--- src/rtl/uart_tx_arbiter.sv ---
// Packet-level round-robin arbiter sharing one UART TX path.
// Grants are held for a whole packet; a stall watchdog reclaims idle grants.
module uart_tx_arbiter #(
  parameter int NUM_REQ_P   = 2,
  parameter int WIDTH_P     = 8,
  parameter int TIMEOUT_P   = 1024,
  parameter int CNT_WIDTH_P = 16
) (
  input  logic                         clk_i,
  input  logic                         rst_i,
  input  logic [NUM_REQ_P-1:0]         req_valid_i,
  input  logic [NUM_REQ_P-1:0]         req_last_i,
  input  logic [NUM_REQ_P*WIDTH_P-1:0] req_data_i,
  output logic [NUM_REQ_P-1:0]         req_ready_o,
  output logic [WIDTH_P-1:0]           data_o,
  output logic                         valid_o,
  input  logic                         ready_i,
  output logic [NUM_REQ_P-1:0]         grant_o,
  output logic                         abort_o,
  output logic [CNT_WIDTH_P-1:0]       pkt_count_o
);

  localparam int IDX_W   = $clog2(NUM_REQ_P);
  localparam int STALL_W = $clog2(TIMEOUT_P);

  localparam logic [STALL_W-1:0] STALL_MAX =
    STALL_W'(TIMEOUT_P - 1);
  localparam logic [IDX_W-1:0] LAST_RST =
    IDX_W'(NUM_REQ_P - 1);

  typedef enum logic {
    ST_IDLE,
    ST_BUSY
  } state_t;

  state_t r_state;
  state_t w_state_nxt;

  logic [IDX_W-1:0]       r_g;
  logic [IDX_W-1:0]       w_g_nxt;
  logic [IDX_W-1:0]       r_last;
  logic [IDX_W-1:0]       w_last_nxt;
  logic [IDX_W-1:0]       w_sel;
  logic                   w_sel_vld;
  logic [STALL_W-1:0]     r_stall;
  logic [STALL_W-1:0]     w_stall_nxt;
  logic                   r_abort;
  logic                   w_abort_nxt;
  logic [CNT_WIDTH_P-1:0] r_cnt;
  logic [CNT_WIDTH_P-1:0] w_cnt_nxt;

  logic w_busy;
  logic w_valid;
  logic w_last;
  logic w_xfer;

  // First valid requester after the last one served, with wrap.
  always_comb begin
    int j;
    w_sel     = '0;
    w_sel_vld = 1'b0;
    for (int i = NUM_REQ_P; i >= 1; i--) begin
      j = int'(r_last) + i;
      if (j >= NUM_REQ_P) j = j - NUM_REQ_P;
      if (req_valid_i[j]) begin
        w_sel     = IDX_W'(j);
        w_sel_vld = 1'b1;
      end
    end
  end

  assign w_busy  = (r_state == ST_BUSY);
  assign w_valid = w_busy & req_valid_i[r_g];
  assign w_last  = req_last_i[r_g];
  assign w_xfer  = w_valid & ready_i;

  assign valid_o = w_valid;
  assign data_o  = w_busy ?
    req_data_i[r_g*WIDTH_P +: WIDTH_P] : '0;

  assign grant_o = w_busy ?
    (NUM_REQ_P'(1) << r_g) : '0;
  assign req_ready_o = grant_o & {NUM_REQ_P{ready_i}};

  assign abort_o     = r_abort;
  assign pkt_count_o = r_cnt;

  always_comb begin
    w_state_nxt = r_state;
    w_g_nxt     = r_g;
    w_last_nxt  = r_last;
    w_stall_nxt = r_stall;
    w_abort_nxt = 1'b0;
    w_cnt_nxt   = r_cnt;
    unique case (r_state)
      ST_IDLE: begin
        if (w_sel_vld) begin
          w_state_nxt = ST_BUSY;
          w_g_nxt     = w_sel;
          w_stall_nxt = '0;
        end
      end
      ST_BUSY: begin
        if (w_xfer) begin
          w_stall_nxt = '0;
          if (w_last) begin
            w_state_nxt = ST_IDLE;
            w_last_nxt  = r_g;
            w_cnt_nxt   = r_cnt + CNT_WIDTH_P'(1);
          end
        end else if (!req_valid_i[r_g]) begin
          // Backpressure holds the counter; only a missing byte counts.
          if (r_stall == STALL_MAX) begin
            w_state_nxt = ST_IDLE;
            w_last_nxt  = r_g;
            w_stall_nxt = '0;
            w_abort_nxt = 1'b1;
          end else begin
            w_stall_nxt = r_stall + STALL_W'(1);
          end
        end
      end
      default: w_state_nxt = ST_IDLE;
    endcase
  end

  always_ff @(posedge clk_i) begin
    if (rst_i) begin
      r_state <= ST_IDLE;
      r_g     <= '0;
      r_last  <= LAST_RST;
      r_stall <= '0;
      r_abort <= 1'b0;
      r_cnt   <= '0;
    end else begin
      r_state <= w_state_nxt;
      r_g     <= w_g_nxt;
      r_last  <= w_last_nxt;
      r_stall <= w_stall_nxt;
      r_abort <= w_abort_nxt;
      r_cnt   <= w_cnt_nxt;
    end
  end

endmodule

--- config.mk ---
export PLATFORM = ihp-sg13g2
export DESIGN_NAME = uart_tx_arbiter
export DESIGN_NICKNAME = d
export VERILOG_FILES = /design/src/rtl/uart_tx_arbiter.sv
export SDC_FILE = /design/constraint.sdc
export NUM_CORES = 1
export LEC_CHECK = 0
export BUFFER_PORTS_ARGS = -buffer_cell sg13g2_buf_2
export CORE_ASPECT_RATIO = 1.1
export CORE_UTILIZATION = 50
export CTS_BUF_LIST = sg13g2_buf_16
export DETAILED_ROUTE_END_ITERATION = 16
export GPL_TIMING_DRIVEN = 0
export PLACE_DENSITY = 0.76
export SLEW_MARGIN = 30
export SYNTH_ARGS = -nofsm -noshare
export SYNTH_HDL_FRONTEND = slang
export SYNTH_SLANG_ARGS = --single-unit
--- constraint.sdc ---
create_clock -name clk_i -period 1.95 [get_ports clk_i]
set_input_delay 0.39 -clock clk_i [delete_from_list [all_inputs] [get_ports clk_i]]
set_output_delay 0.39 -clock clk_i [all_outputs]
set_load 0.05 [all_outputs]
[Word level (Yosys, flattened, before mapping)]
Index checks and enable logic that the tools add are counted.
Operators by class
  $add $sub $neg: 6
  $lt $le $gt $ge: 5
  equal/unequal tests: 5
  shift-type cells: 2
  mux-type cells: 34
  bitwise logic cells: 4
  reduce and logical (&&, ||, !) cells: 6
Operator list (count)
  32-bit by 3-bit less-than comparator with 1-bit output (second input constant): 2
  32-bit 2-to-1 mux: 2
  10-bit 2-to-1 mux: 4
  1-bit 2-to-1 mux: 24
  10-bit one-hot mux with 2 select lines: 1
  16-bit by 1-bit adder with 16-bit output (second input constant): 1
  16-bit by 5-bit variable part select with 8-bit output: 1
  10-bit by 1-bit adder with 10-bit output (second input constant): 1
  10-bit equality test (second input constant): 1
  8-bit 2-to-1 mux: 1
  2-bit != test (second input constant): 3
  2-bit AND reduction: 2
  4-bit AND reduction: 1
  4-bit OR reduction: 1
  3-bit by 2-bit subtractor with 4-bit output (second input constant): 1
  1-bit by 2-bit adder with 3-bit output (second input constant): 1
  3-bit by 2-bit greater-or-equal comparator with 1-bit output (second input constant): 1
  3-bit != test (second input constant): 1
  3-bit AND reduction: 1
  2-bit by 2-bit subtractor with 3-bit output (second input constant): 1
  1-bit by 1-bit adder with 2-bit output (second input constant): 1
  1-bit AND: 2
  2-bit AND: 1
  2-bit greater-or-equal comparator (second input constant): 1
  6 further kinds: 6
Word-level totals
  bits in registers: 30
  input port bits: 23
  output and inout bits: 30
  logic and storage cells: 68

[Depth between registers and ports, before layout]
Gate-level depths: netlist of run 1.
  depth in word-level cells: 10
  mapped depth: 6
  depth with buffers taken out: 4

[Least setup slack after synthesis of run 1]
Ideal clock, no wire load.
  path type: reg2reg
  start: register r_cnt[2] (netlist: pkt_count_o[2])
  end: register r_cnt[13] (netlist: pkt_count_o[13])
  library setup time: 0.122 ns
  data arrival time: 1.174 ns
  required time: 1.828 ns
  setup slack: 0.654 ns
  cell stages (with the launch flop): 5
  path buffers: 0
  clock period less this slack: 1.296 ns
  path through: dfrbpq_1 -> and3_2 -> nand3_1 -> nor4_2 -> mux2_1
On the way
  longest elaborated chain between the ends: 1
Ends and longest elaborated chain
  start, declared: RTL line 49  | logic [CNT_WIDTH_P-1:0] r_cnt;
  start signal, assigned: RTL line 141  | r_cnt <= w_cnt_nxt;
  16-bit by 1-bit adder with 16-bit output: RTL line 109  | w_cnt_nxt = r_cnt + CNT_WIDTH_P'(1);
Every way passes these cells.
A chain may end at the register's enable or synchronous reset.

[Worst setup path after layout of run 1]
  start: register r_state
  end: output data_o[7]
On the way
  longest elaborated chain between the ends: 1
Ends and longest elaborated chain
  start, declared: RTL line 36  | state_t r_state;
  start signal, assigned: RTL line 136  | r_state <= w_state_nxt;
  8-bit 2-to-1 mux: RTL line 78  | assign data_o = w_busy ?
  end, declared: RTL line 15  | output logic [WIDTH_P-1:0] data_o,
Every way passes these cells.

==> impl_metrics.tcl, run 1 <==
set metrics [dict create \
    crit_type "reg -> out" \
    vdd_ir_drop_max_mv 3.20 \
    required_ns 1.56 \
    n_fill_cell 323 \
    htree_levels 3 \
    synth_seq_area_share_pct 42.1 \
    cts_resized 0 \
    ys_warn_count 1 \
    cts_made_buffers 9 \
    dpl_cell_area_um2 4250 \
    tns_ns 0 \
    crit_chain "buf_8, inv_1, buf_1, buf_1, buf_1, a21oi_1, buf_2" \
    drive_gt1_share_pct 21.4 \
    clock-sinks 30 \
    nNetsFinal 360 \
    end_kind "output port" \
    crit_fanout 8 \
    clock-skew-final_ns 0.00371 \
    path_buf_inv 6 \
    clock_path_buffers 2 \
    num_antenna_cells 0 \
    leakagePower_nw 150 \
    ys.flop_type "dfrbpq_1" \
    fmax_ghz 0.630 \
    antenna_found_initial 0 \
    p_per_area_nw_per_um2 407 \
    nWellTaps 0 \
    worst-endpoint-arrival_ns 1.20 \
    fp.dieW_um 115 \
    synth_cells 234 \
    period_share_pct 81.5 \
    synth_seq_cells 30 \
    hold_viol 0 \
    drv_fanout 0 \
    port_buffers 51 \
    finalCriticalPeriod_ns 1.59 \
    ios 53 \
    slew_headroom_pct 87.6 \
    drtPass1Iterations 4 \
    worst_pin_slew_ns 0.311 \
    slowest_delay_ns 0.18 \
    drtIter0Drc 123 \
    avgSynthCellArea_um2 14.9 \
    routabilityCongestion 0.486 \
    cts_tree "built" \
    layout_common_cells "52 x buf_2, 30 x dfrbpq_1, 30 x tiehi" \
    utilization_pct 70.9 \
    viasPerCell 5.61 \
    grt.overflow.total 0 \
    drc 0 \
    layout-area-overhead-vs-synth_pct 33.8 \
    drv_slew 0 \
    cpMaxStageDelayCell "buf_1" \
    hold_path.class "reg -> reg" \
    via_count 1892 \
    dp_hpwl_mm 5.91 \
    wl_per_cell_um 21.9 \
    layout_commonest_cell "buf_2" \
    core_um2 6590 \
    start_util_pct 52.9 \
    fp.dieH_um 123 \
    hold_buffers 0 \
    floorplan.die_area_um2 14100 \
    setup_viol 0 \
    wirelength_mm 7.39 \
    clk_pin_slew_worst_paths_ns 0.02 \
    ctsRootBufferMaster "buf_16" \
    max_cap_violations 0 \
    netlist_area_um2 3490 \
    postLayoutCellArea_um2 4670 \
    grt_pass1_vias 1927 \
    cts_setup_buffers 0 \
    worstSkewPairLatency_ns 0.16 \
    track_usage_pct 7.64 \
    rows 22 \
    path_delay_family "buffers and inverters" \
    grt_first_pass_wirelength_mm 12.1 \
    postRouteAntennaNets 0 \
    grt_max_degree 9 \
    crit_top_cell "buf_1" \
    synthDistinctLibCells 31 \
    status "complete, no violations" \
    start_kind "flop" \
    rsz0062_at_grt "no" \
]
## power by group
group	internal, W	switching (W)
Clock	0.000671	0.000233
Combinational	0.0000549	0.000100
Sequential	0.000839	0.00000212
## layout make-up
type / instances / area [µm²] / area share, %
flip-flops and latches: 30 / 1470 / 31.5
tie cells: 30 / 218 / 4.67
multi-input cells: 176 / 1800 / 38.5
repair buffers: 63 / 550 / 11.8
clock buffers: 9 / 408 / 8.75
inverters: 13 / 70.8 / 1.52
clock inverters: 2 / 10.9 / 0.233
plain buffers: 14 / 142 / 3.03
## state kept, by name, summed over array words and instances, names as in the netlist
| signal | count |
|---|---|
| r_last | 1 |
| r_g | 1 |
| r_state | 1 |
| pkt_count_o | 16 |
| abort_o | 1 |
| r_stall | 10 |
## cell usage after synthesis (all sizes together) (4+ instances only)
master / count / area (µm²)
a21o: 4 / 50.8
a21oi: 27 / 250
a221oi: 4 / 58.1
and2: 4 / 36.3
and3: 4 / 50.8
buf: 14 / 142
dfrbpq: 30 / 1470
inv: 13 / 70.8
mux2: 11 / 200
nand2: 19 / 138
nand2b: 11 / 99.8
nand3: 9 / 81.6
nand3b: 6 / 76.2
nand4: 7 / 76.2
nor2: 20 / 145
nor2b: 10 / 90.7
nor3: 12 / 116
nor4: 7 / 120
o21ai: 11 / 99.8
or2: 5 / 45.4
## per-stage QoR
step | hold slack (ns) | total power (W) | instances | worst slack (ns)
floorplan | 0.282 | 0.000946 | 263 | 0.654
global placement | 0.310 | 0.000991 | 314 | 0.459
detailed placement | 0.319 | 0.00100 | 326 | 0.367
CTS | 0.326 | 0.00191 | 337 | 0.351
global route | 0.351 | 0.00195 | 337 | 0.272
finish | 0.319 | 0.00190 | 337 | 0.362
## final timing paths
kind                                              start                            to  slack, ns  cells after the start
worst max-delay path                 r_state$_SDFF_PP0_                     data_o[7]       0.36                      7
worst min-delay path            r_stall[5]$_SDFFE_PP0P_       r_stall[5]$_SDFFE_PP0P_       0.32                      1
worst max register to register       r_state$_SDFF_PP0_  pkt_count_o[12]$_SDFFE_PP0P_       0.55                      6
worst min register to register  r_stall[5]$_SDFFE_PP0P_       r_stall[5]$_SDFFE_PP0P_       0.32                      1
## worst reg2reg max path, stage delays in order (launching register included)
cell and delay (ns):
dfrbpq_1 0.18, buf_8 0.08, buf_1 0.14, nand4_1 0.28
or2_1 0.24, nor3_1 0.17, mux2_1 0.19
## metal layers
metal | track usage, % | vias up | routed length, µm
Metal5 | 0 | - | 12
Metal4 | 0 | 2 | 222
Metal3 | 10.8 | 53 | 2760
Metal2 | 20.6 | 819 | 4390
Metal1 | - | 1018 | -
## cells by family (layout without fill, tap and decap cells)
logic type,after synthesis,in the layout,share of synthesized area (%)
AOI/OAI and AO/OA,48,48,13.8
xor gates and xnor gates,2,2,0.832
buffers and inverters,27,101,6.09
DFF,30,30,42.1
muxes,11,11,5.72
other,1,30,0.208
and+or+nand+nor,115,115,31.2
(Power assumes the default switching activity.)
==> run 2: changes to the inputs <==
- ABC_AREA: unset -> 1
- CORE_UTILIZATION: 50 -> 47
- PLACE_DENSITY: 0.76 -> 0.77
- clock period: 1.95 -> 1.4 ns (I/O delays scaled with it)
==> impl_metrics.tcl, run 2 <==
set metrics [dict create \
    status "complete, no violations" \
    reg2reg_slack_ns 0.02 \
    fp.dieW_um 110 \
    num_antenna_cells 0 \
    nWellTaps 0 \
    via_count 1682 \
    crit_cells 11 \
    crit_top_cell "nor2_2" \
    synth_cells 207 \
    dp_hpwl_mm 4.57 \
    worst-endpoint-arrival_ns 1.41 \
    hold_path.class "reg -> reg" \
    netlist.area_leader.share_pct 50.1 \
    slew_headroom_pct 92.7 \
    hold_viol 0 \
    drv_slew 0 \
    viasPerCell 4.90 \
    fp.dieH_um 118 \
    drtIter0Drc 115 \
    port_buffers 51 \
    r2r_cells 11 \
    clock-skew-final_ns 0.00497 \
    rsz0062_at_grt "yes" \
    drc 0 \
    path_delay_family "simple AND/OR/NAND/NOR gates" \
    synth_top_cell_by_area "dfrbpq_1" \
    wl_metal4_um 167 \
    finalCriticalPeriod_ns 1.38 \
    layout_common_cells "57 x buf_2, 41 x inv_1, 38 x buf_1" \
    routabilityCongestion 0.436 \
    grt.overflow.total 0 \
    track_usage_pct 7.05 \
    synth_seq_cells 30 \
    worst_pin_slew_ns 0.182 \
    cpMaxStageDelayCell "dfrbpq_2" \
    clock-sinks 30 \
    max_cap_violations 0 \
    ys_warn_count 1 \
    p_per_area_nw_per_um2 594 \
    fmax_ghz 0.727 \
    vdd_ir_drop_max_mv 4.44 \
    start_kind "flop" \
    required_ns 1.43 \
    core_um2 5940 \
    crit_chain "inv_4, buf_1, a21oi_1, nor4_2, nand4_1, buf_2, nor2_2, nand2_2, nor2b_2, nor2_2, nor3_2" \
    utilization_pct 74.6 \
    yosysMostFrequentCell "inv_1" \
    stdcell_count 343 \
    grt_first_pass_wirelength_mm 9.96 \
    critPathCapture "pkt_count_o[13]$_SDFFE_PP0P_" \
    layout_commonest_cell "buf_2" \
    synth_seq_area_share_pct 50.1 \
    slowest_delay_ns 0.20 \
    reg2reg_to "pkt_count_o[13]$_SDFFE_PP0P_" \
    wl_per_cell_um 19.1 \
    cts_tree "built" \
    largest_reg_flops 16 \
    dp.cells 294 \
    drtPass1Iterations 4 \
    antenna_found_initial 0 \
    cts_made_buffers 9 \
    r2r-start "r_g$_SDFFE_PP0P_" \
    holdWs_ns 0.283 \
    avgSynthCellArea_um2 14.2 \
    crit_fanout 4 \
    worstSkewPairLatency_ns 0.16 \
    synthTopCellsByArea "dfrbpq_1 50%, nor3_1 7.4%, inv_1 6.7%, nand2_1 6.4%, a21oi_1 5.6%" \
    setup_viol 0 \
    clk_pin_slew_worst_paths_ns 0.02 \
    drt-metal2-wl_mm 4.24 \
    nNetsFinal 361 \
    netlist_area_um2 2930 \
    path_buf_inv 3 \
    period_share_pct 98.2 \
    drv_fanout 0 \
    postRouteAntennaNets 0 \
    floorplan.die_area_um2 13000 \
    ios 53 \
    ys.flop_type "dfrbpq_1" \
    wirelength_mm 6.56 \
    clock_path_buffers 2 \
    htree_levels 3 \
    startpoint "r_g$_SDFFE_PP0P_" \
    drive_gt1_share_pct 31.5 \
    leakagePower_nw 125 \
    ctsRootBufferMaster "buf_16" \
    metal3_length_mm 2.16 \
    synth_common_cells "36 x inv_1, 30 x dfrbpq_1, 26 x nand2_1, 24 x nor3_1, 19 x nor2_1" \
    grt_max_degree 9 \
    crit_type "reg -> reg" \
    start_util_pct 49.3 \
    grt_pass1_vias 1616 \
    rows 21 \
    power_w 0.00263 \
    synthDistinctLibCells 23 \
    end_kind "flop" \
    layout-area-overhead-vs-synth_pct 51.2 \
]
## run 2: cell types whose count changed after synthesis, moves of 6 or more
| cell | change |
|---|---|
| nor2b_1 | -7 |
| nand2b_1 | -7 |
| nand3b_1 | -6 |
| mux2_1 | -11 |
| a21oi_1 | -8 |
| nand2_1 | +7 |
| inv_1 | +23 |
| nand2_2 | +7 |
| nand3_1 | -7 |
| nor3_1 | +13 |
## run 2: metrics by stage
stage | TNS (ns) | instance area [µm²] | setup WS (ns)
final | 0 | 4430 | 0.0248
after global routing | -0.947 | 4430 | -0.134
after CTS | -0.240 | 4200 | -0.0674
after detailed placement | -1.90 | 3670 | -0.268
after global placement | -1.07 | 3620 | -0.232
after floorplan | 0 | 3160 | 0.0425
## run 2: routing by layer
metal / share of wire [%] / up-vias / global-route usage, %
Metal4: 2.5 / 0 / 0
Metal3: 33 / 30 / 8.55
Metal2: 65 / 719 / 21.4
Metal5: 0 / - / 0
Metal1: - / 933 / -
## run 2: what timing repair did
| action | CTS | global route |
|---|---|---|
| hold buffers | 0 | 0 |
| setup buffers | 9 | 24 |
| endpoints found under the setup margin | 18 | 23 |
| resized for setup | 5 | 17 |
| pin swaps | 7 | 14 |
## run 2: cells by family (layout without fill, tap and decap cells)
logic type | after synthesis | in the layout | share of synthesized area, %
AND/OR/NAND/NOR | 99 | 99 | 29.8
buffers and inverters | 41 | 148 | 8.04
flip-flops | 30 | 30 | 50.1
other | 1 | 30 | 0.248
AO/OA/AOI/OAI | 36 | 36 | 11.8
## run 2: final cells by class
cell class / count / area, µm²
tie cells: 30 / 218
flip-flops and latches: 30 / 1490
clock buffers: 9 / 408
inverters: 37 / 210
multi-input cells: 135 / 1280
fillers: 273 / 1510
plain buffers: 4 / 29.0
repair buffers: 91 / 764
clock inverters: 7 / 38.1
## run 2: where the power goes
group / switching [W] / internal (W)
clock: 0.000330 / 0.000946
sequential: 0.00000575 / 0.00117
combinational: 0.000121 / 0.0000587
total: 0.000456 / 0.00218
## run 2: tightest hold or removal path, cell delays in order (launching register included)
cell and delay [ns]:
dfrbpq_1 0.17, a21oi_1 0.04, nor3_1 0.03
## run 2: how the worst min path moves through the flow
stage | start | end | slack (ns) | cells after the start
final | r_stall[2]$_SDFFE_PP0P_ | r_stall[2]$_SDFFE_PP0P_ | 0.28 | 2
after global routing | rst_i | r_stall[2]$_SDFFE_PP0P_ | 0.30 | 2
after CTS | r_stall[2]$_SDFFE_PP0P_ | r_stall[2]$_SDFFE_PP0P_ | 0.28 | 2
after detailed placement | r_stall[2]$_SDFFE_PP0P_ | r_stall[2]$_SDFFE_PP0P_ | 0.28 | 2
after global placement | r_stall[2]$_SDFFE_PP0P_ | r_stall[2]$_SDFFE_PP0P_ | 0.27 | 2
after floorplan | r_stall[2]$_SDFFE_PP0P_ | r_stall[2]$_SDFFE_PP0P_ | 0.26 | 2
==> run 3: changes to the inputs <==
- CELL_PAD_IN_SITES_DETAIL_PLACEMENT: unset -> 0
- CELL_PAD_IN_SITES_GLOBAL_PLACEMENT: unset -> 1
- CORE_UTILIZATION: 47 -> 36
- PLACE_DENSITY: 0.77 -> unset
- PLACE_DENSITY_LB_ADDON: unset -> 0.1
==> impl_metrics.tcl, run 3 (synthesized netlist as in run 2, its figures left out) <==
set metrics [dict create \
    start_kind "flop" \
    postRouteAntennaNets 0 \
    track_usage_pct 5.64 \
    fp.dieH_um 130 \
    fmax_ghz 0.734 \
    stdcell_count 341 \
    nWellTaps 0 \
    drtPass1Iterations 4 \
    hold_buffers 0 \
    clock_path_buffers 2 \
    via_count 1594 \
    setup_ws_ns 0.0372 \
    vdd_ir_drop_max_mv 4.43 \
    utilization_pct 57.5 \
    worst_pin_slew_ns 0.223 \
    viasPerCell 4.67 \
    num_antenna_cells 0 \
    pre_cts_ws_ns -0.286 \
    clock-skew-final_ns 0.00185 \
    drc 0 \
    nNetsFinal 359 \
    antenna_found_initial 0 \
    grt_first_pass_wirelength_mm 9.70 \
    end_kind "flop" \
    path_delay_family "simple AND/OR/NAND/NOR gates" \
    clk_pin_slew_worst_paths_ns 0.02 \
    htree_levels 3 \
    ios 53 \
    port_buffers 51 \
    status "complete, no violations" \
    largest_reg_flops 16 \
    layout_common_cells "55 x buf_2, 39 x inv_1, 34 x buf_1" \
    drive_gt1_share_pct 32.8 \
    crit_type "reg -> reg" \
    dpl_cell_area_um2 3670 \
    crit_chain "nand2_2, nor2b_2, nand2_2, nor2_2, nand2_2, nor2_2, nand2_2, nor2b_2, nand2_2, o21ai_1, and2_1, o21ai_1" \
    cts_made_buffers 9 \
    drv_fanout 0 \
    path_buf_inv 0 \
    rsz0062_at_grt "yes" \
    ctsRootBufferMaster "buf_16" \
    max_cap_violations 0 \
    core_um2 7750 \
    wirelength_mm 6.42 \
    p_per_area_nw_per_um2 597 \
    grt_pass1_vias 1599 \
    period_share_pct 97.3 \
    postLayoutCellArea_um2 4460 \
    slowest_delay_ns 0.19 \
    dp.cells 294 \
    drv_slew 0 \
    hold_viol 0 \
    grt.overflow.total 0 \
    clock-sinks 30 \
    fp.dieW_um 121 \
    wl_per_cell_um 18.8 \
    worstSkewPairLatency_ns 0.16 \
    crit_fanout 3 \
    setup_viol 0 \
    leakagePower_nw 232 \
    finalCriticalPeriod_ns 1.36 \
    routabilityCongestion 0.455 \
    start_util_pct 37.8 \
    worst-endpoint-arrival_ns 1.40 \
    dp_hpwl_mm 4.74 \
    layout_commonest_cell "buf_2" \
    hold_path.class "reg -> reg" \
    crit_top_cell "nand2_2" \
    cts_tree "built" \
    n_fill_cell 450 \
    rows 24 \
    drtIter0Drc 73 \
    floorplan.die_area_um2 15700 \
    slew_headroom_pct 91.1 \
    required_ns 1.44 \
    layout-area-overhead-vs-synth_pct 52.1 \
    cpMaxStageDelayCell "dfrbpq_2" \
    grt_max_degree 9 \
]
==> run 3: changes by cell type in the layout (fill, tap and decap cells not counted), sizes merged <==
cell / before / now
buf: 104 / 102
==> run 3: layout make-up <==
| cell class | instances | area, µm² | share of cell area, % |
|---|---|---|---|
| Clock inverter | 7 | 38.1 | 0.854 |
| Multi-Input combinational cell | 135 | 1280 | 28.8 |
| Inverter | 37 | 214 | 4.80 |
| Sequential cell | 30 | 1490 | 33.3 |
| Tie cell | 30 | 218 | 4.88 |
| Timing Repair Buffer | 89 | 784 | 17.6 |
| Clock buffer | 9 | 408 | 9.15 |
| Buffer | 4 | 29.0 | 0.651 |
==> run 3: layer usage <==
layer   routed length, µm  track usage, %
Metal4                 55               0
Metal2               3580            14.2
Metal5                  0               0
Metal3               2780            8.79
==> run 3: path summary, 6_finish.rpt <==
kind	end	from	slack [ns]	depth (start not counted)
worst max-delay path	r_last$_SDFFE_PP1P_	r_stall[0]$_SDFFE_PP0P_	0.04	12
worst min-delay path	r_stall[2]$_SDFFE_PP0P_	r_stall[2]$_SDFFE_PP0P_	0.28	2
worst max register to register	r_last$_SDFFE_PP1P_	r_stall[0]$_SDFFE_PP0P_	0.04	12
worst min register to register	r_stall[2]$_SDFFE_PP0P_	r_stall[2]$_SDFFE_PP0P_	0.28	2
==> run 3: worst register-to-register path, delay by kind of cell (launching register included) <==
family / cells / stage delay (ns)
and+or+nand+nor: 10 / 0.84
AOI/OAI and AO/OA: 2 / 0.21
DFF: 1 / 0.19
==> run 3: repair_timing <==
| item | in CTS | in global routing |
|---|---|---|
| pin swaps | 6 | 15 |
| setup endpoints to repair | 24 | 23 |
| setup buffers | 9 | 22 |
| gates resized for setup | 9 | 19 |
==> run 3: stage by stage <==
stage	TNS, ns	power [W]	hold WS [ns]
floorplan	0	0.00129	0.264
global placement	-1.75	0.00135	0.277
detailed placement	-2.56	0.00135	0.280
CTS	-0.0424	0.00266	0.285
global route	-0.301	0.00274	0.289
finish	0	0.00266	0.285
==> run 3: power by group <==
group / internal [W] / switching (W) / total [W]
registers: 0.00117 / 0.00000635 / 0.00118
clock network: 0.000947 / 0.000348 / 0.00129
logic: 0.0000657 / 0.000123 / 0.000189
total: 0.00218 / 0.000478 / 0.00266
